===== config.mk =====
export PLATFORM = asap7
export DESIGN_NAME = bank_drain_scheduler
export DESIGN_NICKNAME = d
export VERILOG_FILES = /design/src/rtl/bank_drain_scheduler.sv
export SDC_FILE = /design/constraint.sdc
export NUM_CORES = 1
export LEC_CHECK = 0
export BUFFER_PORTS_ARGS = -buffer_cell BUFx2_ASAP7_75t_R
export CAP_MARGIN = 20
export CORE_MARGIN = 1.2
export CORE_UTILIZATION = 60
export CORNER = BC
export DETAILED_ROUTE_END_ITERATION = 7
export PLACE_DENSITY = 0.87
export SYNTH_ARGS = -nofsm -noshare
export SYNTH_HDL_FRONTEND = slang
export SYNTH_SLANG_ARGS = --single-unit

===== constraint.sdc =====
# times in ps, capacitances in fF
create_clock -name clk -period 510 [get_ports clk]
set_input_delay 76.5 -clock clk [delete_from_list [all_inputs] [get_ports clk]]
set_output_delay 76.5 -clock clk [all_outputs]
set_load 3 [all_outputs]

===== src/rtl/bank_drain_scheduler.sv =====
// Drains accumulator banks one entry at a time in entry-major order, one read in flight,
// emitting each captured word as a valid/ready beat tagged with its skewed tile coordinates.
module bank_drain_scheduler #(
  parameter int BANK_COUNT = 32,
  parameter int TILE_SIZE  = 256,
  parameter int DATA_W     = 16
) (
  input  logic                          clk,
  input  logic                          rst_n,
  input  logic                          start,
  input  logic [$clog2(TILE_SIZE):0]    num_rows,
  output logic                          busy,
  output logic                          done,
  output logic                          rd_en,
  output logic [$clog2(BANK_COUNT)-1:0] rd_bank,
  output logic [$clog2(TILE_SIZE)-1:0]  rd_entry,
  input  logic [DATA_W-1:0]             rd_data,
  output logic                          out_valid,
  input  logic                          out_ready,
  output logic [$clog2(TILE_SIZE)-1:0]  out_row,
  output logic [$clog2(BANK_COUNT)-1:0] out_column,
  output logic [DATA_W-1:0]             out_data
);

  localparam int BW = $clog2(BANK_COUNT);
  localparam int EW = $clog2(TILE_SIZE);
  localparam int NW = EW + 1;
  // Wide enough for 3*entry before reducing modulo BANK_COUNT
  localparam int TW = ((EW + 2) > BW) ? (EW + 2) : BW;

  typedef enum logic [2:0] {
    IDLE   = 3'd0,
    READ   = 3'd1,
    WAIT   = 3'd2,
    EMIT   = 3'd3,
    FINISH = 3'd4
  } state_t;

  state_t        state_r;
  logic [NW-1:0] rows_r;

  logic [NW-1:0] rows_sat_s;
  logic [TW-1:0] entry_ext_s;
  logic [TW-1:0] triple_s;
  logic [BW-1:0] column_s;
  logic          last_bank_s;
  logic          last_entry_s;

  // Row-count saturation, column skew and end-of-drain detection
  always_comb begin
    rows_sat_s   = (num_rows > NW'(TILE_SIZE)) ? NW'(TILE_SIZE) : num_rows;
    entry_ext_s  = TW'(rd_entry);
    triple_s     = (entry_ext_s << 1'b1) + entry_ext_s;
    // Power-of-two bank count: truncating subtraction is the wrapped modulo
    column_s     = rd_bank - triple_s[BW-1:0];
    last_bank_s  = (rd_bank == BW'(BANK_COUNT - 1));
    last_entry_s = ((NW'(rd_entry) + NW'(1)) == rows_r);
  end

  // Drain sequencer with registered outputs
  always_ff @(posedge clk or negedge rst_n) begin
    if (!rst_n) begin
      state_r    <= IDLE;
      rows_r     <= '0;
      busy       <= 1'b0;
      done       <= 1'b0;
      rd_en      <= 1'b0;
      rd_bank    <= '0;
      rd_entry   <= '0;
      out_valid  <= 1'b0;
      out_row    <= '0;
      out_column <= '0;
      out_data   <= '0;
    end else begin
      case (state_r)
        IDLE: begin
          done <= 1'b0;
          if (start) begin
            busy     <= 1'b1;
            rd_bank  <= '0;
            rd_entry <= '0;
            if (num_rows != '0) begin
              rows_r  <= rows_sat_s;
              rd_en   <= 1'b1;
              state_r <= READ;
            end else begin
              done    <= 1'b1;
              state_r <= FINISH;
            end
          end else begin
            busy <= 1'b0;
          end
        end
        READ: begin
          rd_en   <= 1'b0;
          state_r <= WAIT;
        end
        WAIT: begin
          out_data   <= rd_data;
          out_row    <= rd_entry;
          out_column <= column_s;
          out_valid  <= 1'b1;
          state_r    <= EMIT;
        end
        EMIT: begin
          if (out_ready) begin
            out_valid <= 1'b0;
            if (last_bank_s && last_entry_s) begin
              done    <= 1'b1;
              state_r <= FINISH;
            end else begin
              if (last_bank_s) begin
                rd_bank  <= '0;
                rd_entry <= rd_entry + EW'(1);
              end else begin
                rd_bank  <= rd_bank + BW'(1);
              end
              rd_en   <= 1'b1;
              state_r <= READ;
            end
          end else begin
            out_valid <= 1'b1;
          end
        end
        FINISH: begin
          done    <= 1'b0;
          busy    <= 1'b0;
          state_r <= IDLE;
        end
        default: begin
          state_r   <= IDLE;
          busy      <= 1'b0;
          done      <= 1'b0;
          rd_en     <= 1'b0;
          out_valid <= 1'b0;
        end
      endcase
    end
  end

endmodule


# Yosys cells after proc, flatten, opt, wreduce, memory -nomap -nowiden
# Index checks and enable logic that the tools add are counted.
word_totals:
  regBits: 58
  input_bits: 29
  word_cells: 75
op_classes:
  n_bitwise: 2
  n_mux: 30
  n_lt_le_gt_ge: 1
  n_reduce_logical: 14
  n_addsub: 5
  eq_ne: 12
ops:
  columns: ["cell", "n"]
  rows:
  - ["8-bit 2-to-1 mux", 4]
  - ["5-bit 2-to-1 mux", 4]
  - ["8-bit one-hot mux with 2 select lines", 1]
  - ["3-bit 2-to-1 mux", 4]
  - ["2-bit inequality test (second input constant)", 6]
  - ["3-bit one-hot mux with 4 select lines", 1]
  - ["1-bit 2-to-1 mux", 10]
  - ["5-bit one-hot mux with 2 select lines", 1]
  - ["5-bit AND reduction", 2]
  - ["8-bit by 1-bit adder with 9-bit output (second input constant)", 1]
  - ["9-bit equality test", 1]
  - ["9-bit > comparator (second input constant)", 1]
  - ["9-bit 2-to-1 mux", 1]
  - ["1-bit one-hot mux with 3 select lines", 3]
  - ["9-bit nonzero test", 1]
  - ["8-bit by 1-bit adder with 8-bit output (second input constant)", 1]
  - ["3-bit by 2-bit equality test with 1-bit output (second input constant)", 2]
  - ["3-bit AND reduction", 2]
  - ["3-bit OR reduction", 2]
  - ["5-bit by 1-bit adder with 5-bit output (second input constant)", 1]
  - ["5-bit adder", 1]
  - ["5-bit equality test (second input constant)", 1]
  - ["5-bit subtractor", 1]
  - ["4-bit AND reduction", 1]
  - ["9 further kinds", 11]

# Depth between registers and ports, before layout
# Gate-level depths: netlist of the first run.
logic_depth:
  ltp_word: 6
  mapped_depth: 12

# Least setup slack after synthesis of the first run
# Ideal clock, no wire load.
synth_path:
  kind: "register to register"
  startpoint: "register rd_entry[0]"
  endpoint: "register out_column[4]"
  slack_ps: 227.5
  arrival_ps: 267.9
  path_stages_with_launch: 13
  n_path_buf: 1
  synth_period_minus_slack_ps: 282.5
  t_required_ps: 495.3
  path_cell_list: "DFFASRHQNx1 -> BUFx3 -> INVx1 -> AND2x2 -> FAx1 -> INVx1 -> FAx1 -> FAx1 -> XNOR2x2 -> XNOR2x2 -> XNOR2x2 -> NAND2x1 -> OA21x2"
synth_via:
  elab_chain_cells: 2
synth_lines:
  columns: ["element", "line", "text"]
  rows:
  - ["start, declared", "16", "output logic [$clog2(TILE_SIZE)-1:0] rd_entry,"]
  - ["start signal, assigned", "114", "rd_entry <= rd_entry + EW'(1);"]
  - ["5-bit adder", "53", "triple_s = (entry_ext_s << 1'b1) + entry_ext_s;"]
  - ["5-bit subtractor", "55", "column_s = rd_bank - triple_s[BW-1:0];"]
  - ["end signal, assigned", "101", "out_column <= column_s;"]
  - ["end, declared", "21", "output logic [$clog2(BANK_COUNT)-1:0] out_column,"]
# Every way passes these cells.
# A chain may end at the register's enable or synchronous reset.

# Final worst setup path of the first run
# Same ends and word-level chain as after synthesis.

==> results.md, run 1 <==
- Of all flip-flops after synthesis, the portion carrying an async set or reset was 100.0%.
- At the later pin of the worst-skew pair, clock insertion delay measures 45 ps.
- For this design the ratio of total power to cell area is 19,500 nW/um^2.
- The first global-routing pass estimated 1.506 mm of wire.
- Global routing used 8.723% of the available tracks across all layers.
- The routing usage on M2 is 18.76%.
- The filler-free cell count of the finished design is 552.
- The number of different library cells used by synthesis comes to 35.
- Summed over all nets, the half-perimeter wirelength after detailed placement is 688.7 um.
- In the detailed route, the total length drawn on M3 is 432 um.
- The slack of the worst reg-to-reg path is 201 ps.
- In the finished design, the share of the clock period the worst path needs comes to 60.66%.
- Gates resized during post-CTS repair numbered 0.
- For this run, the number of Yosys warnings is 1.
- Subtracting the final worst setup slack from the clock period gives 309.3 ps.
- After routing, the total negative slack on setup checks comes to 0 ps.
- Once the floorplan was initialized, standard cells occupied 62.95% of the core.
- Wire segments on M4 add up to 93 um in the final route.
- The total routed wire length on the M2 layer is 322 um.
- The tree is rooted in a BUFx2_ASAP7_75t_R.
- The worst pin sits at a relative slew slack of 28.30%.
- In this run the horizontal extent of the chip is 11.41 um.
- By area the synthesized netlist is led by DFFASRHQNx1_ASAP7_75t_R (45%), AO21x1_ASAP7_75t_R (6.6%), INVx1_ASAP7_75t_R (5.9%).
- The count of hold-fix buffers inserted at cts is 0.
- The number of failing hold endpoints at the final stage is 0.
- The portion of synthesized cell area occupied by the leading cell type is 45.10%.
- The type of the worst min-delay path is reg -> reg.
- The combined area of all synthesized cells is 48.76 sq um.
- Setup violations remaining at the end of the flow were counted as 0.
- The busiest layer in global routing is M2.
- The most frequent cell after synthesis is INVx1_ASAP7_75t_R.
- The net switching power is 0.0004678 W.
- The power share of the clock group is 9.8%.
- 0 antenna diodes ended up in the layout.
- The number of standard-cell rows in the floorplan is 32.
- The total clock sinks is 58.
- By startpoint and endpoint, the worst setup path is classified as reg -> reg.
- The post-placement cell count is 536.
- The hold path startpoint is rd_en$_DFFE_PN0P_.
- Entering global routing, the biggest net connects 59 pins.
- The category of cells accounting for the largest share of critical-path delay is XOR/XNOR gates.
- The remaining antenna violation count after routing is 0.
- The average via count per standard cell is 6.375.
- Port buffering added 74 buffers.
- Global routing finished with a remaining overflow of 0.
- The maximum single-stage delay on the critical path is 68 ps.
- The part of the power in combinational logic is 60.2%.
- For this run, the leading register cell type out of synthesis is DFFASRHQNx1_ASAP7_75t_R.
- In the final design database the tool counted 517 nets.
- The global routing M3 resource utilization is 17.11%.
- The flow ran to the end, and the final reports show no timing, DRC or antenna violations.
- Setup repair after global routing left no endpoint under its margin.
- The worst-path maximum fanout is 9.
- Traced cell by cell, the critical path runs through INVx1, AND2x2, FAx1, INVx1, FAx1, FAx1, XNOR2x2, XNOR2x2, XNOR2x2, NAND2x1, OA21x2.
- The clock transition at the register clock pins on the worst setup and hold paths after CTS is 23 ps.
- The worst register-to-register path has a depth of 11.
- The clock arrives with 3.694 ps of skew.
- Along the worst hold path, the cell count comes to 1.
- The worst register-to-register path begins at rd_entry[0]$_DFFE_PN0P_.
- The maximum clock path buffer count is 2.
- The path with the worst hold slack has its endpoint at rd_en$_DFFE_PN0P_.
- The final wirelength is 899 um.
- For the worst setup path, the data required time is 542 ps.
- The category of the worst setup path launch point is a flip-flop.
- 75 I/O pins were placed.
- The placed instances occupy a cell area of 57.02 sq um.
- The largest vdd supply drop is 0.005462 V.
- The critical register-to-register path endpoint is out_column[4]$_DFFE_PN0P_.
- The detailed router placed 3,519 vias in this run.
- After detailed routing, the average wire length per cell comes to 1.629 um.
- The number of clock buffers added by TritonCTS is 9.
- After synthesis the netlist holds a flip-flop and latch count of 58.
- For this design, the slowest cell found on the critical path is DFFASRHQNx1_ASAP7_75t_R.
- The synthesized area divided by synthesized cell count is 0.1366 sq um.
- In this run the standard cell core region covers 77.45 sq um.
- Based on the critical path, the design can be clocked at up to 3.233 GHz.
- The total count of max-transition violations in the final report came to 0.
- Synthesis produced 357 cells.
- The post-route netlist has 35.25% of its cells at a drive strength greater than 1.
- The sequential element share of the synthesized area is 45.10%.
- TritonCTS built the clock tree.
- The via count of the first global-routing pass is 3,325.
- Net switching is 41.11% of the power.
- The M4 routing resource usage after global routing is 2.600%.
- In the synthesized netlist, the cells that appear most often are INVx1_ASAP7_75t_R (66), DFFASRHQNx1_ASAP7_75t_R (58), AO21x1_ASAP7_75t_R (37), AND2x2_ASAP7_75t_R (31), OA21x2_ASAP7_75t_R (24).
- The tool flagged a number of max-cap violations equal to 0.
- The buffers inserted during post-CTS setup optimization is 0.
- The final cell area excluding filler cells is 58.36 sq um.
- STA classifies the critical path endpoint as a flip-flop.
- Measured on the finished design, the core utilization comes to 75.36%.
- The congestion estimate from routability-driven global placement came to 0.5465.
- The die span in y is 11.41 um.
- The die covers 130.3 sq um.
- Relative to the synthesized area, the layout overhead comes to 19.71%.
- For this run, the detailed router's first-pass iteration total came to 4.
- The first routing iteration left 62 violations.
- The number of buffers and inverters on the critical path is 2.
- For the pin with the worst max-slew slack, the measured transition is 229.5 ps.
- In the routed design, unresolved DRC markers number 0.
- Internal power comes to 0.0006701 W.
- The static power due to leakage is 29.06 nW.
- The biggest area consumer among synthesized cells is DFFASRHQNx1_ASAP7_75t_R.
- The overall power after layout is 0.001138 W.
- The fraction of power consumed by sequential logic is 30.0%.
- At the worst endpoint, the arrival time is 341 ps.
- The count of H-tree levels built during CTS is 3.
[worst reg2reg max path, delay by kind of cell, from the launching register on]
kind | cells | stage delay, ps
AOI/OAI and AO/OA | 1 | 20
xor gates and xnor gates | 3 | 75
adders and majority gates | 3 | 59
buffers and inverters | 2 | 44
DFF | 1 | 68
and+or+nand+nor | 2 | 30
[how the worst max path moves through the flow]
stage	start	to	cells after the start
CTS	rd_entry[0]$_DFFE_PN0P_	out_column[4]$_DFFE_PN0P_	11
finish	rd_entry[0]$_DFFE_PN0P_	out_column[4]$_DFFE_PN0P_	11
floorplan	rd_entry[0]$_DFFE_PN0P_	out_column[4]$_DFFE_PN0P_	12
global route	rd_entry[0]$_DFFE_PN0P_	out_column[4]$_DFFE_PN0P_	11
detailed placement	rd_entry[0]$_DFFE_PN0P_	out_column[4]$_DFFE_PN0P_	11
global placement	rd_entry[0]$_DFFE_PN0P_	out_column[4]$_DFFE_PN0P_	11
[stage by stage]
stage	setup slack [ps]	hold slack (ps)
after CTS	201.0	41.85
after detailed placement	206.0	41.75
after global routing	190.6	40.94
final	200.7	42.28
after floorplan	227.5	39.16
after global placement	210.9	40.91
[registers in the layout, indices dropped and copies added (netlist names)]
register / count
out_valid: 1
done: 1
busy: 1
out_data: 16
rd_bank: 5
out_column: 5
rd_en: 1
state_r: 3
rd_entry: 8
out_row: 8
rows_r: 9
[power groups by stage]
stage	Combinational [W]	Sequential, W	Clock, W
finish	0.000685	0.000342	0.000112
global route	0.000715	0.000346	0.000117
CTS	0.000687	0.000342	0.000111
detailed placement	0.000685	0.000347	0
global placement	0.000677	0.000345	0
floorplan	0.000602	0.000320	0
[logic make-up (layout without fill, tap and decap cells)]
kind of cell	Yosys count	count (layout)	share of synthesized area, %
AO/OA/AOI/OAI	80	80	16.96
XOR/XNOR	16	16	5.323
adder cells (fa/ha/maj)	5	5	2.093
buffers and inverters	82	156	8.971
flip-flops	58	58	45.10
other	1	58	0.08971
AND/OR/NAND/NOR	115	115	21.47
[layout make-up]
| cell class | count | area (sq um) |
|---|---|---|
| multi-input combinational | 216 | 22.35 |
| sequential | 58 | 21.99 |
| fill | 397 | 19.09 |
| timing repair buffer | 74 | 5.395 |
| inverter | 66 | 2.887 |
| tie | 58 | 2.537 |
| tap | 64 | 1.866 |
| clock buffer | 12 | 1.035 |
| clock inverter | 4 | 0.3062 |
[placed cells by master, fill, tap and decap left out]
cell type and instances:
NOR2x1_ASAP7_75t_R 12, XOR2x2_ASAP7_75t_R 5, OR2x2_ASAP7_75t_R 7, OA21x2_ASAP7_75t_R 24, NOR2x2_ASAP7_75t_R 1, AND4x2_ASAP7_75t_R 1
XNOR2x1_ASAP7_75t_R 2, AND3x1_ASAP7_75t_R 18, AO21x1_ASAP7_75t_R 37, OR3x1_ASAP7_75t_R 20, AO211x2_ASAP7_75t_R 1, OA211x2_ASAP7_75t_R 2
INVx4_ASAP7_75t_R 1, BUFx2_ASAP7_75t_R 85, TIEHIx1_ASAP7_75t_R 58, OR5x1_ASAP7_75t_R 3, XNOR2x2_ASAP7_75t_R 9, INVx3_ASAP7_75t_R 3
AO22x1_ASAP7_75t_R 1, DFFASRHQNx1_ASAP7_75t_R 58, FAx1_ASAP7_75t_R 5, AOI21x1_ASAP7_75t_R 5, OA221x2_ASAP7_75t_R 1, OR4x1_ASAP7_75t_R 5
NOR3x1_ASAP7_75t_R 2, AND2x2_ASAP7_75t_R 31, AOI22x1_ASAP7_75t_R 1, AO32x1_ASAP7_75t_R 4, INVx1_ASAP7_75t_R 66, AOI211x1_ASAP7_75t_R 1
BUFx12_ASAP7_75t_R 1, OAI21x1_ASAP7_75t_R 2, OAI22x1_ASAP7_75t_R 1, AND4x1_ASAP7_75t_R 1, NAND2x1_ASAP7_75t_R 14
[routing by layer]
| metal | part of all wire (%) | up-vias |
|---|---|---|
| M1 | - | 1331 |
| M3 | 48 | 248 |
| M5 | 5.7 | 0 |
| M4 | 10 | 54 |
| M6 | 0 | 0 |
| M2 | 36 | 1886 |
| M7 | 0 | - |
Note: power is estimated with default switching activity, not from simulation.
==> run 2, diff against run 1 <==
Settings changed: CORE_UTILIZATION 60 to 51, PLACE_DENSITY 0.87 to 0.79.
Clock period 510 ps to 280 ps, I/O delays scaled along.
==> results.md, run 2 (synthesis results as in run 1) <==
- The number of top-level design ports came to 75 (unchanged).
- The category of the worst setup path launch point is a flip-flop (unchanged).
- The maximum single-stage delay on the critical path came to 51 ps (was 68 ps).
- Ordered list of cells on the worst path: BUFx3, FAx1, FAx1, FAx1, XNOR2x2, XNOR2x2, XNOR2x2, NAND2x1, OA21x2 (was INVx1, AND2x2, FAx1, INVx1, FAx1, FAx1, XNOR2x2, XNOR2x2, XNOR2x2, NAND2x1, OA21x2).
- The clock transition at the register clock pins on the worst setup and hold paths after CTS is 22 ps (was 23 ps).
- The final wirelength is 957 um (was 899 um).
- The number of detailed-route iterations in the first pass came to 2 (was 4).
- The average wire length per cell after detail routing is 1.667 um (was 1.629 um).
- The final critical-path required period is 275.3 ps (was 309.3 ps).
- The number of standard-cell rows in the floorplan was 35 (was 32).
- The category of cells accounting for the largest share of critical-path delay is adder cells (was XOR/XNOR gates).
- The critical path endpoint category is a flip-flop (unchanged).
- The post-placement cell count is 557 (was 536).
- Registers with the most flip-flops: out_data x16, rows_r x9 (unchanged).
- The worst-path cell with the longest stage delay is DFFASRHQNx1_ASAP7_75t_R (unchanged).
- The die span in y is 12.18 um (was 11.41 um).
- The ratio of final minimum period to clock period is 98.33% (was 60.66%).
- The worst hold margin is 9.612 ps (was 42.28 ps).
- The total of endpoints with negative setup slack in the final report is 0 (unchanged).
- The count of hold-fix buffers inserted at cts came to 0 (unchanged).
- The count of port buffers added during placement is 74 (unchanged).
- The critical path data arrival time is 307 ps (was 341 ps).
- The most common cell after layout, fill and taps aside is BUFx2_ASAP7_75t_R (unchanged).
- The final worst slack is 4.680 ps (was 200.7 ps).
- The reported max-cap violation count is 0 (unchanged).
- The clock latency of the later-clocked register in the worst-skew pair is 45 ps (about the same).
- The placer's final routability congestion estimate is 0.5244 (was 0.5465).
- The number of flip-flops in the largest register is 16 (unchanged).
- The most flop-heavy register is out_data (unchanged).
- The die outline area is 148.3 sq um (was 130.3 sq um).
- The via count is 3,511 (was 3,519).
- The static power due to leakage was 30.93 nW (was 29.06 nW).
- The setup TNS was 0 ps (unchanged).
- The total count of max-transition violations in the final report is 0 (unchanged).
- The M3 wirelength from detailed routing is 477 um (was 432 um).
- The number of failing hold endpoints at the final stage is 0 (unchanged).
- The total routed wire length on the M2 layer is 346 um (was 322 um).
- The clock tree skew after final layout is 4.133 ps (was 3.694 ps).
- The remaining antenna violation count after routing is 0 (unchanged).
- The start-to-end type of the worst setup path was reg -> reg (unchanged).
- The critical path buffer and inverter count came to 1 (was 2).
- The average via count per standard cell is 6.117 (was 6.375).
- The area overhead of the layout relative to synthesis came to 23.56% (was 19.71%).
- The pin count of the biggest net entering global routing was 59 (unchanged).
- The power per unit of standard cell area is 35,530 nW/um^2 (was 19,500 nW/um^2).
- The initial standard-cell utilization of the core was 53.08% (was 62.95%).
- The global-route wire length before repair is 1.562 mm (was 1.506 mm).
- The via count of the first global-routing pass was 3,312 (was 3,325).
- The total clock sinks was 58 (unchanged).
- The HPWL reported at the end of detailed placement is 736.5 um (was 688.7 um).
- The clock root buffer is BUFx2_ASAP7_75t_R (unchanged).
- The actual transition at the worst max-transition pin is 192.1 ps (was 229.5 ps).
- The type of the worst min-delay path was in -> reg (was reg -> reg).
- The total DRC errors in the routed layout is 0 (unchanged).
- The placeable core region is 91.85 sq um (was 77.45 sq um).
- The total inserted antenna cells is 0 (unchanged).
- Unrepaired setup endpoints after global routing: false (unchanged).
- The buffers inserted during post-CTS setup optimization was 0 (unchanged).
- The number of buffers created by CTS is 9 (unchanged).
- The required time reported for the critical path endpoint is 312 ps (was 542 ps).
- The normalized max-slew margin is 39.97% (was 28.30%).
- The M4 wire length is 90 um (was 93 um).
- The residual overflow from global routing is 0 (unchanged).
- The maximum clock path buffer count is 2 (unchanged).
- The width of the die is 12.18 um (was 11.41 um).
- The count of H-tree levels built during CTS came to 3 (unchanged).
- The fraction of final layout cells sized beyond drive strength 1 came to 37.50% (was 35.25%).
- The largest vdd supply drop is 0.01010 V (was 0.005462 V).
- The worst-path maximum fanout is 3 (was 9).
- Commonest cells after routing, fill and taps aside: BUFx2_ASAP7_75t_R (84), INVx1_ASAP7_75t_R (64), DFFASRHQNx1_ASAP7_75t_R (58), TIEHIx1_ASAP7_75t_R (58), AO21x1_ASAP7_75t_R (37) (was BUFx2_ASAP7_75t_R (85), INVx1_ASAP7_75t_R (66), DFFASRHQNx1_ASAP7_75t_R (58), TIEHIx1_ASAP7_75t_R (58), AO21x1_ASAP7_75t_R (37)).
- The clock tree from TritonCTS is done (unchanged).
- The top routing layer in use is M5 (unchanged).
- The worst setup slack after placement came to 6.689 ps (was 206.0 ps).
- The filler-free cell count of the finished design came to 574 (was 552).
- The number of DRC markers in iteration 0 is 80 (was 62).
- The total global routing track utilization is 8.026% (was 8.723%).
- The final net count is 533 (was 517).
- The fmax is 3.632 GHz (was 3.233 GHz).
- Outcome: completed (unchanged).
## run 2: power breakdown
group	total, W	internal (W)	switching [W]
Clock	0.000235	0.000117	0.000119
Combinational	0.00131	0.000659	0.000654
Sequential	0.000591	0.000501	0.0000905
Total	0.00214	0.00128	0.000863
## run 2: path summary, 6_finish.rpt
check	start	endpoint	slack, ps	cells past startpoint
min reg2reg	rd_en$_DFFE_PN0P_	rd_en$_DFFE_PN0P_	42	1
max reg2reg	rd_entry[1]$_DFFE_PN0P_	out_column[4]$_DFFE_PN0P_	5	9
min	num_rows[8]	rows_r[8]$_DFFE_PN0P_	10	2
max	rd_entry[1]$_DFFE_PN0P_	out_column[4]$_DFFE_PN0P_	5	9
max in group asynchronous	rst_n	rd_bank[4]$_DFFE_PN0P_	209	1
min in group asynchronous	rst_n	out_data[9]$_DFFE_PN0P_	27	1
## run 2: cell type report
type / instances / area (sq um)
flip-flops and latches: 58 / 21.99
clock inverters: 3 / 0.2333
multi-input cells: 217 / 22.45
inverters: 66 / 2.916
fillers: 513 / 31.61
clock buffers: 13 / 1.371
well taps: 70 / 2.041
tie cells: 58 / 2.537
repair buffers: 89 / 6.707
## run 2: worst register-to-register path, stage by stage, from the launching register on
cell	delay (ps)
DFFASRHQNx1_ASAP7_75t_R	51
BUFx3_ASAP7_75t_R	21
FAx1_ASAP7_75t_R	41
FAx1_ASAP7_75t_R	27
FAx1_ASAP7_75t_R	24
XNOR2x2_ASAP7_75t_R	29
XNOR2x2_ASAP7_75t_R	21
XNOR2x2_ASAP7_75t_R	25
NAND2x1_ASAP7_75t_R	7
OA21x2_ASAP7_75t_R	18
## run 2: per-stage QoR
step	utilization, %	total power, W	area, sq um
finish	65.59	0.002140	60.24
global route	65.59	0.002220	60.24
CTS	65.46	0.002143	60.13
detailed placement	63.71	0.001911	58.52
global placement	63.71	0.001896	58.52
floorplan	-	0.001680	51.26
## run 2: what timing repair did
action / CTS / global route
hold endpoints to repair: 0 / 0
setup endpoints to repair: 0 / 5
resized for setup: 0 / 1
## run 2: layer usage
| metal | vias up | global-route usage, % |
|---|---|---|
| M1 | 1369 | - |
| M2 | 1875 | 17.30 |
| M3 | 218 | 16.51 |
| M4 | 49 | 2.395 |
| M5 | 0 | 3.071 |
| M6 | 0 | 0 |
| M7 | - | 0 |
==> run 3, diff against run 2 <==
Settings changed: CORE_MARGIN 1.2 to 1.5, GPL_ROUTABILITY_DRIVEN from default to 1.
==> results.md, run 3 (synthesis results as in run 1) <==
- The area overhead of the layout relative to synthesis is 24.28% (was 23.56%).
- The pin count of the biggest net entering global routing was 59 (unchanged).
- The most flop-heavy register is out_data (unchanged).
- The number of DRC markers in iteration 0 was 71 (was 80).
- The number of detailed-route iterations in the first pass is 4 (was 2).
- The final wirelength came to 979 um (was 957 um).
- The initial standard-cell utilization of the core was 53.08% (unchanged).
- The fraction of final layout cells sized beyond drive strength 1 is 37.67% (was 37.50%).
- The average via count per standard cell came to 6.244 (was 6.117).
- The number of filler cells placed in the layout was 509 (was 513).
- Unrepaired setup endpoints after global routing: true (was false).
- The number of failing hold endpoints at the final stage is 0 (unchanged).
- The largest vdd supply drop was 0.008812 V (was 0.01010 V).
- The count of hold-fix buffers inserted at cts is 0 (unchanged).
- Outcome: completed (unchanged).
- The via count of the first global-routing pass was 3,330 (was 3,312).
- The number of flip-flops in the largest register is 16 (unchanged).
- The power per unit of standard cell area came to 35,640 nW/um^2 (was 35,530 nW/um^2).
- The final net count is 537 (was 533).
- The width of the die is 12.78 um (was 12.18 um).
- The fmax is 3.630 GHz (was 3.632 GHz).
- The total count of max-transition violations in the final report is 0 (unchanged).
- The hold path startpoint is num_rows[8] (unchanged).
- The start-to-end type of the worst setup path is reg -> reg (unchanged).
- The overall power after layout is 0.002159 W (was 0.002140 W).
- The number of standard-cell rows in the floorplan was 35 (unchanged).
- The M4 wire length was 103 um (was 90 um).
- The remaining antenna violation count after routing is 0 (unchanged).
- The M3 wirelength from detailed routing was 487 um (was 477 um).
- The average wire length per cell after detail routing is 1.697 um (was 1.667 um).
- The actual transition at the worst max-transition pin is 186.1 ps (was 192.1 ps).
- The critical path endpoint category is a flip-flop (unchanged).
- The start of the worst register-to-register path is rd_entry[2]$_DFFE_PN0P_ (was rd_entry[1]$_DFFE_PN0P_).
- The category of the worst setup path launch point is a flip-flop (unchanged).
- The die outline area came to 163.3 sq um (was 148.3 sq um).
- The count of H-tree levels built during CTS was 3 (unchanged).
- The number of top-level design ports came to 75 (unchanged).
- The normalized max-slew margin is 41.84% (was 39.97%).
- The number of buffers created by CTS is 9 (unchanged).
- The setup TNS came to 0 ps (unchanged).
- The reported max-cap violation count is 0 (unchanged).
- The maximum clock path buffer count is 2 (unchanged).
- Registers with the most flip-flops: out_data x16, rows_r x9 (unchanged).
- The total global routing track utilization is 7.421% (was 8.026%).
- The type of the worst min-delay path is in -> reg (unchanged).
- The global-route wire length before repair is 1.586 mm (was 1.562 mm).
- The required time reported for the critical path endpoint came to 311 ps (was 312 ps).
- The ratio of final minimum period to clock period is 98.38% (was 98.33%).
- The placeable core region is 91.85 sq um (unchanged).
- The total inserted antenna cells is 0 (unchanged).
- The total clock sinks was 58 (unchanged).
- The total of endpoints with negative setup slack in the final report is 0 (unchanged).
- The critical path data arrival time was 306 ps (was 307 ps).
- The placer's final routability congestion estimate was 0.5428 (was 0.5244).
- The clock tree from TritonCTS is done (unchanged).
- The clock transition at the register clock pins on the worst setup and hold paths after CTS was 23 ps (was 22 ps).
- The die span in y was 12.78 um (was 12.18 um).
- The clock latency of the later-clocked register in the worst-skew pair came to 45 ps (about the same).
- The HPWL reported at the end of detailed placement came to 758.8 um (was 736.5 um).
- The clock tree skew after final layout came to 3.899 ps (was 4.133 ps).
- The via count came to 3,603 (was 3,511).
- The static power due to leakage came to 31.35 nW (was 30.93 nW).
- The residual overflow from global routing is 0 (unchanged).
- Commonest cells after routing, fill and taps aside: BUFx2_ASAP7_75t_R (84), INVx1_ASAP7_75t_R (65), DFFASRHQNx1_ASAP7_75t_R (58), TIEHIx1_ASAP7_75t_R (58), AO21x1_ASAP7_75t_R (37) (was BUFx2_ASAP7_75t_R (84), INVx1_ASAP7_75t_R (64), DFFASRHQNx1_ASAP7_75t_R (58), TIEHIx1_ASAP7_75t_R (58), AO21x1_ASAP7_75t_R (37)).
- The total DRC errors in the routed layout is 0 (unchanged).
- The total routed wire length on the M2 layer is 352 um (was 346 um).
- The most common cell after layout, fill and taps aside is BUFx2_ASAP7_75t_R (unchanged).
- The clock root buffer was BUFx2_ASAP7_75t_R (unchanged).
- The count of port buffers added during placement is 74 (unchanged).
- The worst setup path startpoint is rd_entry[2]$_DFFE_PN0P_ (was rd_entry[1]$_DFFE_PN0P_).
- The final critical-path required period is 275.5 ps (was 275.3 ps).
- The worst-path maximum fanout is 7 (was 3).
==> run 3: routing by layer <==
| layer | part of all wire [%] | track usage (%) | vias up |
|---|---|---|---|
| M6 | 0 | 0 | 0 |
| M4 | 11 | 2.830 | 43 |
| M5 | 3.5 | 2.188 | 0 |
| M2 | 36 | 16.26 | 1934 |
| M1 | - | - | 1374 |
| M7 | 0 | 0 | - |
| M3 | 50 | 15.01 | 252 |
==> run 3: cell type report <==
| class | instances | area (sq um) | share of cell area [%] |
|---|---|---|---|
| tie cells | 58 | 2.537 | 4.187 |
| inverters | 66 | 2.901 | 4.788 |
| well taps | 70 | 2.041 | 3.369 |
| clock buffers | 14 | 1.487 | 2.454 |
| flip-flops and latches | 58 | 21.99 | 36.28 |
| multi-input cells | 217 | 22.45 | 37.05 |
| clock inverters | 1 | 0.07290 | 0.1203 |
| repair buffers | 93 | 7.115 | 11.74 |
==> run 3: path summary, 6_finish.rpt <==
check                                       endpoint  slack [ps]  cells past startpoint
setup reg to reg           out_column[4]$_DFFE_PN0P_           5                      8
min in group asynchronous   out_data[10]$_DFFE_PN0P_          31                      1
max in group asynchronous    rd_entry[2]$_DFFE_PN0P_         212                      1
hold / removal                 rows_r[8]$_DFFE_PN0P_          10                      2
hold reg to reg                    rd_en$_DFFE_PN0P_          43                      1
setup / recovery           out_column[4]$_DFFE_PN0P_           5                      8
==> run 3: worst max-delay path, stage by stage (launching register included) <==
cell                     delay [ps]
DFFASRHQNx1_ASAP7_75t_R          62
FAx1_ASAP7_75t_R                 49
FAx1_ASAP7_75t_R                 28
FAx1_ASAP7_75t_R                 23
XNOR2x2_ASAP7_75t_R              29
XNOR2x2_ASAP7_75t_R              21
XNOR2x2_ASAP7_75t_R              25
NAND2x1_ASAP7_75t_R               7
OA21x2_ASAP7_75t_R               17
==> run 3: per-stage QoR <==
stage | utilization [%] | area, sq um | hold slack, ps | instances | setup slack, ps
floorplan | - | 51.26 | 25.10 | 414 | 4.870
global placement | 64.06 | 58.84 | 41.75 | 560 | 9.999
detailed placement | 64.06 | 58.84 | 42.14 | 560 | 4.126
CTS | 65.76 | 60.40 | 8.636 | 575 | 0.6763
global route | 65.97 | 60.59 | 6.269 | 577 | -2.349
finish | 65.97 | 60.59 | 9.506 | 577 | 4.528
==> run 3: timing repair <==
| action | in CTS | in global routing |
|---|---|---|
| endpoints found under the setup margin | 0 | 2 |
| gates resized for setup | 0 | 0 |
| setup buffers | 0 | 1 |
==> run 3: power by group <==
| part | internal (W) | switching [W] |
|---|---|---|
| combinational | 0.000669 | 0.000671 |
| sequential | 0.000501 | 0.0000869 |
| clock | 0.000121 | 0.000111 |
